==> src/rtl/rv32i_pkg.sv <==
// Shared types and constants for the RV32I instruction-memory loader.
// Holds the loader FSM encoding and the fixed framing byte counts.
package rv32i_pkg;

  localparam int XLEN           = 32;
  localparam int BYTES_PER_WORD = XLEN / 8;
  localparam int HDR_BYTES      = 2;
  localparam int CSUM_BYTES     = 1;

  typedef enum logic [2:0] {
    ST_LEN_LO  = 3'd0,
    ST_LEN_HI  = 3'd1,
    ST_PAYLOAD = 3'd2,
    ST_CHECK   = 3'd3,
    ST_DONE    = 3'd4,
    ST_ERR     = 3'd5
  } loader_state_e;

endpackage

==> src/rtl/word_packer_rv32i.sv <==
// Packs payload bytes little-endian into 32-bit words; o_word_vld is combinational on the 4th byte.
// No backpressure of its own: the caller only presents bytes it has already accepted.
module word_packer_rv32i
  import rv32i_pkg::*;
(
  input  logic            clock,
  input  logic            reset,
  input  logic            i_byte_vld,
  input  logic [7:0]      i_byte_dat,
  output logic            o_word_vld,
  output logic [XLEN-1:0] o_word_dat
);

  logic [1:0]  r_byte_idx;
  logic [23:0] r_lo_bytes;

  assign o_word_vld = i_byte_vld && (r_byte_idx == 2'(BYTES_PER_WORD - 1));
  assign o_word_dat = {i_byte_dat, r_lo_bytes};

  always_ff @(posedge clock) begin
    if (reset) begin
      r_byte_idx <= 2'd0;
      r_lo_bytes <= 24'd0;
    end else if (i_byte_vld) begin
      r_byte_idx <= r_byte_idx + 2'd1;
      case (r_byte_idx)
        2'd0:    r_lo_bytes[7:0]   <= i_byte_dat;
        2'd1:    r_lo_bytes[15:8]  <= i_byte_dat;
        2'd2:    r_lo_bytes[23:16] <= i_byte_dat;
        default: ;
      endcase
    end
  end

endmodule

==> src/rtl/imem_loader_rv32i.sv <==
// Loads a length-prefixed, checksummed byte stream into instruction memory, then releases the core.
// Writes land one cycle after a word's last byte; s_ready drops only in DONE/ERR or reset.
module imem_loader_rv32i
  import rv32i_pkg::*;
#(
  parameter int              IMEM_WORDS = 256,
  parameter logic [XLEN-1:0] BASE_ADDR  = 32'h0000_0000
) (
  input  logic            clock,
  input  logic            reset,
  input  logic            s_valid,
  input  logic [7:0]      s_data,
  output logic            s_ready,
  output logic            imem_we,
  output logic [XLEN-1:0] imem_addr,
  output logic [XLEN-1:0] imem_wdata,
  output logic            core_reset,
  output logic            done,
  output logic            error
);

  loader_state_e   r_state;
  logic [15:0]     r_len;
  logic [15:0]     r_word_cnt;
  logic [7:0]      r_csum;
  logic            r_imem_we;
  logic [XLEN-1:0] r_imem_addr;
  logic [XLEN-1:0] r_imem_wdata;
  logic            r_core_reset;
  logic            r_done;
  logic            r_error;

  logic            w_accept;
  logic            w_pay_vld;
  logic            w_word_vld;
  logic [XLEN-1:0] w_word_dat;
  logic [XLEN-1:0] w_word_addr;
  logic [15:0]     w_len_full;
  logic            w_last_word;

  always_comb begin
    s_ready = !reset && (r_state == ST_LEN_LO || r_state == ST_LEN_HI ||
                         r_state == ST_PAYLOAD || r_state == ST_CHECK);
  end

  assign w_accept    = s_valid && s_ready;
  assign w_pay_vld   = w_accept && (r_state == ST_PAYLOAD);
  assign w_len_full  = {s_data, r_len[7:0]};
  assign w_word_addr = BASE_ADDR + {14'd0, r_word_cnt, 2'b00};
  assign w_last_word = (r_word_cnt + 16'd1) == r_len;

  word_packer_rv32i u_packer (
    .clock      (clock),
    .reset      (reset),
    .i_byte_vld (w_pay_vld),
    .i_byte_dat (s_data),
    .o_word_vld (w_word_vld),
    .o_word_dat (w_word_dat)
  );

  always_ff @(posedge clock) begin
    if (reset) begin
      r_state      <= ST_LEN_LO;
      r_len        <= 16'd0;
      r_word_cnt   <= 16'd0;
      r_csum       <= 8'd0;
      r_imem_we    <= 1'b0;
      r_imem_addr  <= '0;
      r_imem_wdata <= '0;
      r_core_reset <= 1'b1;
      r_done       <= 1'b0;
      r_error      <= 1'b0;
    end else begin
      r_imem_we <= 1'b0;
      if (w_word_vld) begin
        r_imem_we    <= 1'b1;
        r_imem_addr  <= w_word_addr;
        r_imem_wdata <= w_word_dat;
        r_word_cnt   <= r_word_cnt + 16'd1;
      end
      if (w_accept) begin
        case (r_state)
          ST_LEN_LO: begin
            r_len[7:0] <= s_data;
            r_state    <= ST_LEN_HI;
          end
          ST_LEN_HI: begin
            r_len <= w_len_full;
            if ({16'd0, w_len_full} > 32'(IMEM_WORDS)) begin
              r_state <= ST_ERR;
              r_error <= 1'b1;
            end else if (w_len_full == 16'd0) begin
              r_state <= ST_CHECK;
            end else begin
              r_state <= ST_PAYLOAD;
            end
          end
          ST_PAYLOAD: begin
            r_csum <= r_csum + s_data;
            if (w_word_vld && w_last_word) r_state <= ST_CHECK;
          end
          ST_CHECK: begin
            // Core stays in reset on a bad checksum; only a good image is released.
            if (s_data == r_csum) begin
              r_state      <= ST_DONE;
              r_done       <= 1'b1;
              r_core_reset <= 1'b0;
            end else begin
              r_state <= ST_ERR;
              r_error <= 1'b1;
            end
          end
          default: ;
        endcase
      end
    end
  end

  assign imem_we    = r_imem_we;
  assign imem_addr  = r_imem_addr;
  assign imem_wdata = r_imem_wdata;
  assign core_reset = r_core_reset;
  assign done       = r_done;
  assign error      = r_error;

endmodule
==> config.mk <==
export PLATFORM = ihp-sg13g2
export DESIGN_NAME = imem_loader_rv32i
export DESIGN_NICKNAME = d
export VERILOG_FILES = /design/src/rtl/rv32i_pkg.sv /design/src/rtl/word_packer_rv32i.sv /design/src/rtl/imem_loader_rv32i.sv
export SDC_FILE = /design/constraint.sdc
export NUM_CORES = 1
export LEC_CHECK = 0
export ABC_AREA = 1
export BUFFER_PORTS_ARGS = -buffer_cell sg13g2_buf_4
export CAP_MARGIN = 5
export CORE_MARGIN = 30
export CORE_UTILIZATION = 50
export DETAILED_ROUTE_END_ITERATION = 8
export PLACE_DENSITY = 0.75
export SLEW_MARGIN = 20
export SYNTH_ARGS = -nofsm -noshare
export SYNTH_HDL_FRONTEND = slang
export SYNTH_HIERARCHICAL = 1
export SYNTH_SLANG_ARGS = --single-unit
==> constraint.sdc <==
create_clock -name clock -period 3.1 [get_ports clock]
set_input_delay 0.62 -clock clock [delete_from_list [all_inputs] [get_ports clock]]
set_output_delay 0.62 -clock clock [all_outputs]
set_load 0.01 [all_outputs]
==> qor.yml, run 1 <==
finalSetupViolCount: 0
violations: "max-fanout violations"
clk_latency_ns: 0.37
cp-end-kind: "register"
fp-row-count: 39
syn_area_per_cell_um2: 15.0
hold_viol_final: 0
post-cts-setup-buffers: 0
vias_per_cell: 5.14
use_metal4_pct: 0.0887
p_seq_share_pct: 48.9
cts_hold_buffers: 0
area_growth_syn_to_layout_pct: 29.3
tritoncts: "done"
busiest_layer: "Metal2"
grt_antenna_before_repair: 0
cp_num_buf_inv: 0
cp.arrival_ns: 2.47
fin_crit_sh_pct: 72.1
stdcell_count: 980
worst_pin_slew_ns: 0.365
p_clk_share_pct: 48.2
pre_cts_ws_ns: 0.517
p_leak_nw: 562
design.die.area_mm2: 0.0438
hp-class: "register to register"
avgRoutedWirePerCell_um: 20.8
crit_path_cell_trace: "nand3_1 > nor3_2 > nand4_1 > nor3_2 > nand3_1 > nor3_2 > nand3_1 > nand2_2 > nand2_2 > nand2_1 > nand3_1 > nand2_2 > nand3_1 > a21oi_2"
wirelength_mm: 20.4
ir_drop_v: 0.00501
crit_fanout: 7
vias: 5041
initial_core_util_pct: 50.7
synthCells: 740
ys_ff_latch: 121
first_pass_iters: 4
fmax_mhz: 447
critPathLaunchType: "register"
drv_fanout: 1
cts-resized-gates: 0
dp_hpwl_mm: 15.6
layout_common_cells: "dfrbpq_1 (121), tiehi (121), nand2_1 (112), inv_1 (107), o21ai_1 (95)"
reg2reg_to: "r_state[2]"
p_int_mw: 3.71
cts_sinks: 121
cts_buffers: 49
grt_usage_pct: 6.44
grt_pass1_vias: 5172
fin_worst_skew_ns: 0.00590
root_buffer: "buf_8"
maxSlewViolCount: 0
pwr-share-comb_pct: 2.9
rsz0062_at_grt: "false"
p_per_area_mw_per_mm2: 305
min_to: "imem_wdata[12]"
slew-limit-headroom_pct: 85.5
switching_share_pct: 15.6
critPathSlowestCell: "dfrbpq_1"
rrSetupSlack_ns: 0.87
timing.rr.start: "r_word_cnt[0]"
grtUsagemetal2_pct: 17.0
gp_congestion: 0.514
dieHeight_um: 209
io_buffers: 63
fin_nets: 986
core_region_area_mm2: 0.0219
multi_input_area_mm2: 0.00412
crit_type: "register to register"
min_from: "u_packer/r_lo_bytes[12]"
ant_nets: 0
clk_pin_slew_worst_paths_ns: 0.02
well_tap_count: 0
dp_cells: 924
syn_area_mm2: 0.0111
drv_cap: 0
status: "finished, violations left"
diodes: 0
p_sw_uw: 684
seq_area_frac_synth_pct: 53.3
setup_slack_ns: 0.865
yosysWarnings: 4
die_w_um: 209
drtIter0Drc: 231
r2r_cells: 14
grt_max_degree: 17
cpLargestDelayFamily: "simple AND/OR/NAND/NOR gates"
grt_first_pass_wirelength_mm: 33.0
register_area_mm2: 0.00593
ctsLongestPathBuffers: 3
crit_top_cell: "nand3_1"
n_fill_cell: 1101
setup_tns_ns: 0
final_layout_size_suffix_gt1_share_pct: 14.3
max_stage_delay_ns: 0.25
use_metal3_pct: 9.49
holdPathStages: 2
period_minus_slack_ns: 2.23
ys_types: 30
overflow: 0
p_total_mw: 4.39
htreeDepth: 5
required_ns: 3.34
drc: 0
io_pins: 80
synthesized netlist by cell type:
| cell | n | area share, % |
|---|---|---|
| nor2_2 | 17 | 1.7 |
| nor2_1 | 20 | 1.3 |
| buf_4 | 1 | 0.13 |
| nand3b_1 | 2 | 0.23 |
| nand2b_1 | 16 | 1.3 |
| nand4_1 | 5 | 0.49 |
| tiehi | 2 | 0.13 |
| inv_1 | 100 | 4.9 |
| and2_1 | 2 | 0.16 |
| tielo | 1 | 0.065 |
| xor2_1 | 7 | 0.91 |
| nor2b_2 | 2 | 0.23 |
| inv_2 | 1 | 0.065 |
| buf_1 | 53 | 3.5 |
| buf_16 | 1 | 0.41 |
| o21ai_1 | 95 | 7.7 |
| nor3_2 | 3 | 0.44 |
| buf_2 | 4 | 0.33 |
| a21oi_1 | 92 | 7.5 |
| nor2b_1 | 19 | 1.5 |
| nand2_2 | 4 | 0.39 |
| nand2_1 | 112 | 7.3 |
| nor4_1 | 4 | 0.39 |
| dfrbpq_1 | 121 | 53 |
| nor3_1 | 4 | 0.33 |
| a21oi_2 | 1 | 0.13 |
| xnor2_1 | 18 | 2.3 |
| buf_8 | 1 | 0.21 |
| nand3_1 | 31 | 2.5 |
| a21o_1 | 1 | 0.11 |
flip-flops by register name, summed over array words and instances (netlist names):
register             count
r_state                  3
u_packer/r_byte_idx      2
r_len                   16
u_packer/r_lo_bytes     24
r_csum                   8
imem_addr               16
done                     1
error                    1
imem_we                  1
core_reset               1
r_word_cnt              16
imem_wdata              32
final cells by class:
class	instances	share of cell area [%]
inverters	101	3.83
clock buffers	49	10.4
tie cells	137	6.91
flip-flops and latches	121	41.2
clock inverters	7	0.265
repair buffers	110	8.72
multi-input cells	455	28.6
worst max path at each step:
| stage | from | endpoint | slack, ns | cells past startpoint |
|---|---|---|---|---|
| detailed placement | reset | r_state[2] | 0.52 | 24 |
| floorplan | reset | r_state[2] | 0.12 | 26 |
| global route | r_word_cnt[0] | r_state[2] | 0.57 | 14 |
| global placement | reset | r_state[2] | 0.62 | 24 |
| CTS | r_word_cnt[0] | r_state[2] | 0.86 | 12 |
| finish | r_word_cnt[0] | r_state[2] | 0.87 | 14 |
tightest hold or removal path, stage by stage, from the launching register on:
cell	delay (ns)
dfrbpq_1	0.17
inv_1	0.03
a21oi_1	0.05
metrics by stage:
step / util [%] / hold slack [ns] / cell area, µm²
detailed placement: 58.6 / 0.282 / 12900
CTS: 65.6 / 0.292 / 14400
global placement: 58.6 / 0.285 / 12900
floorplan: - / 0.269 / 12100
finish: 65.6 / 0.291 / 14400
global route: 65.6 / 0.306 / 14400
logic make-up (layout without fill, tap and decap cells):
logic type | after synthesis | in the layout | share of synthesized area (%)
buffers and inverters | 161 | 267 | 9.49
AOI/OAI and AO/OA | 189 | 189 | 15.5
other | 3 | 137 | 0.196
xor gates and xnor gates | 25 | 25 | 3.26
DFF | 121 | 121 | 53.3
and+or+nand+nor | 241 | 241 | 18.3
layer usage:
metal	routed length [µm]	vias to the layer above
Metal3	8400	93
Metal1	-	2796
Metal2	11500	2152
Metal4	515	0
Metal5	0	-
power by group through the flow:
| stage | combinational, mW | sequential, mW | clock, mW |
|---|---|---|---|
| floorplan | 0.0916 | 2.16 | 0 |
| global placement | 0.120 | 2.16 | 0 |
| detailed placement | 0.121 | 2.16 | 0 |
| CTS | 0.122 | 2.15 | 2.15 |
| global route | 0.143 | 2.15 | 2.23 |
| finish | 0.126 | 2.15 | 2.12 |
No activity file was read; power rests on OpenSTA's default activity.
==> inputs of run 2 (changes only) <==
--- a/config.mk
+++ b/config.mk
@@ -11,7 +11,7 @@
 export CORE_MARGIN = 30
 export CORE_UTILIZATION = 50
 export DETAILED_ROUTE_END_ITERATION = 8
-export PLACE_DENSITY = 0.75
+export PLACE_DENSITY = 0.78
 export SLEW_MARGIN = 20
 export SYNTH_ARGS = -nofsm -noshare
 export SYNTH_HDL_FRONTEND = slang
==> constraint.sdc (replaced) <==
create_clock -name clock -period 1.85 [get_ports clock]
set_input_delay 0.37 -clock clock [delete_from_list [all_inputs] [get_ports clock]]
set_output_delay 0.37 -clock clock [all_outputs]
set_load 0.01 [all_outputs]
==> run 2 against run 1 <==
The flow still finishes with violations (max-fanout violations). Register-to-register slack lost 0.85 ns. Design area grew 2.3%. Non-clock buffer count grew 36. Combinational power grew 83%. Clock power grew 68%. Sequential cell count is the same. Fmax grew 22%. Core utilization grew 1.5 points.
==> qor.yml, run 2 (synthesis results as in run 1) <==
timing.rr.start: "r_state[2]"
maxSlewViolCount: 0  # unchanged
root_buffer: "buf_8"
dp_hpwl_mm: 16.7  # +6.9%
grt_antenna_before_repair: 0  # unchanged
required_ns: 2.09  # -1.25 ns
well_tap_count: 0  # unchanged
ant_nets: 0  # unchanged
io_pins: 80  # unchanged
crit_type: "register to register"
fin_crit_sh_pct: 99.3  # +27 points
largest_reg_flops: 32  # unchanged
clk_latency_ns: 0.37  # about the same
ir_drop_v: 0.0113  # +130%
vias: 5277  # +4.7%
cp.arrival_ns: 2.08  # -0.39 ns
period_minus_slack_ns: 1.84  # -0.398 ns
p_sw_mw: 1.17  # +72%
dp_cells: 959  # +3.8%
avgRoutedWirePerCell_um: 21.4  # +2.9%
status: "finished, violations left"
fp-row-count: 39  # unchanged
p_clk_share_pct: 48.2  # about the same
area_growth_syn_to_layout_pct: 32.3
tritoncts: "done"
design.die.area_mm2: 0.0438  # unchanged
gp_congestion: 0.509  # -1.0%
slew-limit-headroom_pct: 82.1  # -3.4 points
fin_worst_skew_ns: 0.00456  # -0.00134 ns
vias_per_cell: 5.19  # +0.97%
grt_pass1_vias: 5405  # +4.5%
min_from: "s_data[2]"
ctsLongestPathBuffers: 3  # unchanged
htreeDepth: 5  # unchanged
first_pass_iters: 4  # unchanged
hp-class: "primary input to register"
dieHeight_um: 209  # unchanged
p_per_area_mw_per_mm2: 503  # +65%
grt_max_degree: 17  # unchanged
final_common_cell: "tiehi"
finalSetupViolCount: 0  # unchanged
switching_share_pct: 15.9  # +0.29 points
drv_cap: 0  # unchanged
worst_pin_slew_ns: 0.450  # +0.0851 ns
die_w_um: 209  # unchanged
cts_buffers: 49  # unchanged
grt_first_pass_wirelength_mm: 34.7  # +5.1%
rsz0062_at_grt: "true"
fin_nets: 1022  # +3.7%
io_buffers: 63  # unchanged
diodes: 0  # unchanged
min_to: "imem_wdata[26]"
fmax_mhz: 545  # +22%
layout_common_cells: "tiehi (121), dfrbpq_1 (120), nand2_1 (108), inv_1 (106), o21ai_1 (95)"
wirelength_mm: 21.8  # +6.7%
r2r_cells: 23  # +9
final_layout_size_suffix_gt1_share_pct: 15.4  # +1.1 points
rrSetupSlack_ns: 0.01  # -0.85 ns
cts_sinks: 121  # unchanged
overflow: 0  # unchanged
holdPathStages: 3  # +1
p_int_mw: 6.22  # +68%
drc: 0  # unchanged
critPathLaunchType: "register"
hold_viol_final: 0  # unchanged
stdcell_count: 1016  # +3.7%
holdWs_ns: 0.205  # -0.0860 ns
pwr-share-comb_pct: 3.1  # +0.2 points
pre_cts_ws_ns: -0.269  # -0.787 ns
cp-end-kind: "register"
reg2reg_to: "r_state[2]"
p_leak_nw: 546  # -2.9%
violations: "max-fanout violations"
drtIter0Drc: 320  # +39%
core_region_area_mm2: 0.0219  # unchanged
setup_slack_ns: 0.0137  # -0.852 ns
grt_usage_pct: 6.78  # +0.33 points
clk_pin_slew_worst_paths_ns: 0.02  # about the same
p_seq_share_pct: 48.7  # -0.2 points
crit_fanout: 3  # -4
initial_core_util_pct: 50.7  # unchanged
p_total_mw: 7.40  # +68%
setup_tns_ns: 0  # unchanged
drv_fanout: 1  # unchanged
[run 2: changes by cell type in the layout (fill, tap and decap cells not counted), sizes merged]
cell	delta
buf	+36
[run 2: how the worst max path moves through the flow]
stage                 endpoint  depth (start not counted)  startpoint
floorplan           r_state[2]                         26       reset
global placement    r_state[2]                         24       reset
detailed placement  r_state[2]                         24       reset
CTS                 r_state[2]                         23  r_state[2]
global route        r_state[2]                         23  r_state[2]
finish              r_state[2]                         23  r_state[2]
[run 2: layout make-up]
class	instances	area, µm²
timing repair buffer	146	1530
clock inverter	7	38.1
inverter	101	564
clock buffer	49	1500
sequential	121	5930
tie	137	994
multi-input combinational	455	4160
fill	1095	7220
[run 2: metrics by stage]
step,cell area [µm²],util (%)
6_report,14700,67.1
2_1_floorplan,12200,-
3_3_place_gp,13100,59.9
3_5_place_dp,13200,60.0
5_1_grt,14700,67.1
4_1_cts,14700,67.0
[run 2: power groups by stage]
stage / Sequential (mW) / Combinational (mW) / Clock, mW
3_5_place_dp: 3.63 / 0.216 / 0
2_1_floorplan: 3.62 / 0.159 / 0
6_report: 3.60 / 0.230 / 3.57
4_1_cts: 3.60 / 0.219 / 3.60
3_3_place_gp: 3.63 / 0.212 / 0
5_1_grt: 3.60 / 0.260 / 3.75
[run 2: critical path, stage by stage, from the launching register on]
cell      delay, ns
dfrbpq_2       0.19
nor2_2         0.06
nand2_2        0.07
nor2_2         0.07
nand2_2        0.06
nor2_2         0.14
inv_8          0.04
nor2_2         0.04
nand3_1        0.07
nor2_1         0.07
nand2_1        0.05
nor2_1         0.06
nand2_1        0.05
nor2_1         0.07
nand2_1        0.05
nor2b_1        0.06
nand2_1        0.05
nor2b_1        0.06
nand3_1        0.07
nor2b_1        0.06
nand3_1        0.09
nand2_2        0.06
nand3_1        0.09
a21oi_2        0.07
[run 2: routing by layer]
layer | global-route usage [%] | routed length [µm] | part of all wire [%]
Metal5 | 0 | 2 | 0.0092
Metal4 | 0.0985 | 720 | 3.3
Metal3 | 10.1 | 8820 | 41
Metal2 | 17.8 | 12200 | 56
[run 2: what timing repair did]
action	CTS	global route
pin swaps	3	0
endpoints found under the setup margin	2	11
hold endpoints to repair	0	0
gates resized for setup	1	6
hold buffers	0	0
setup buffers	1	0
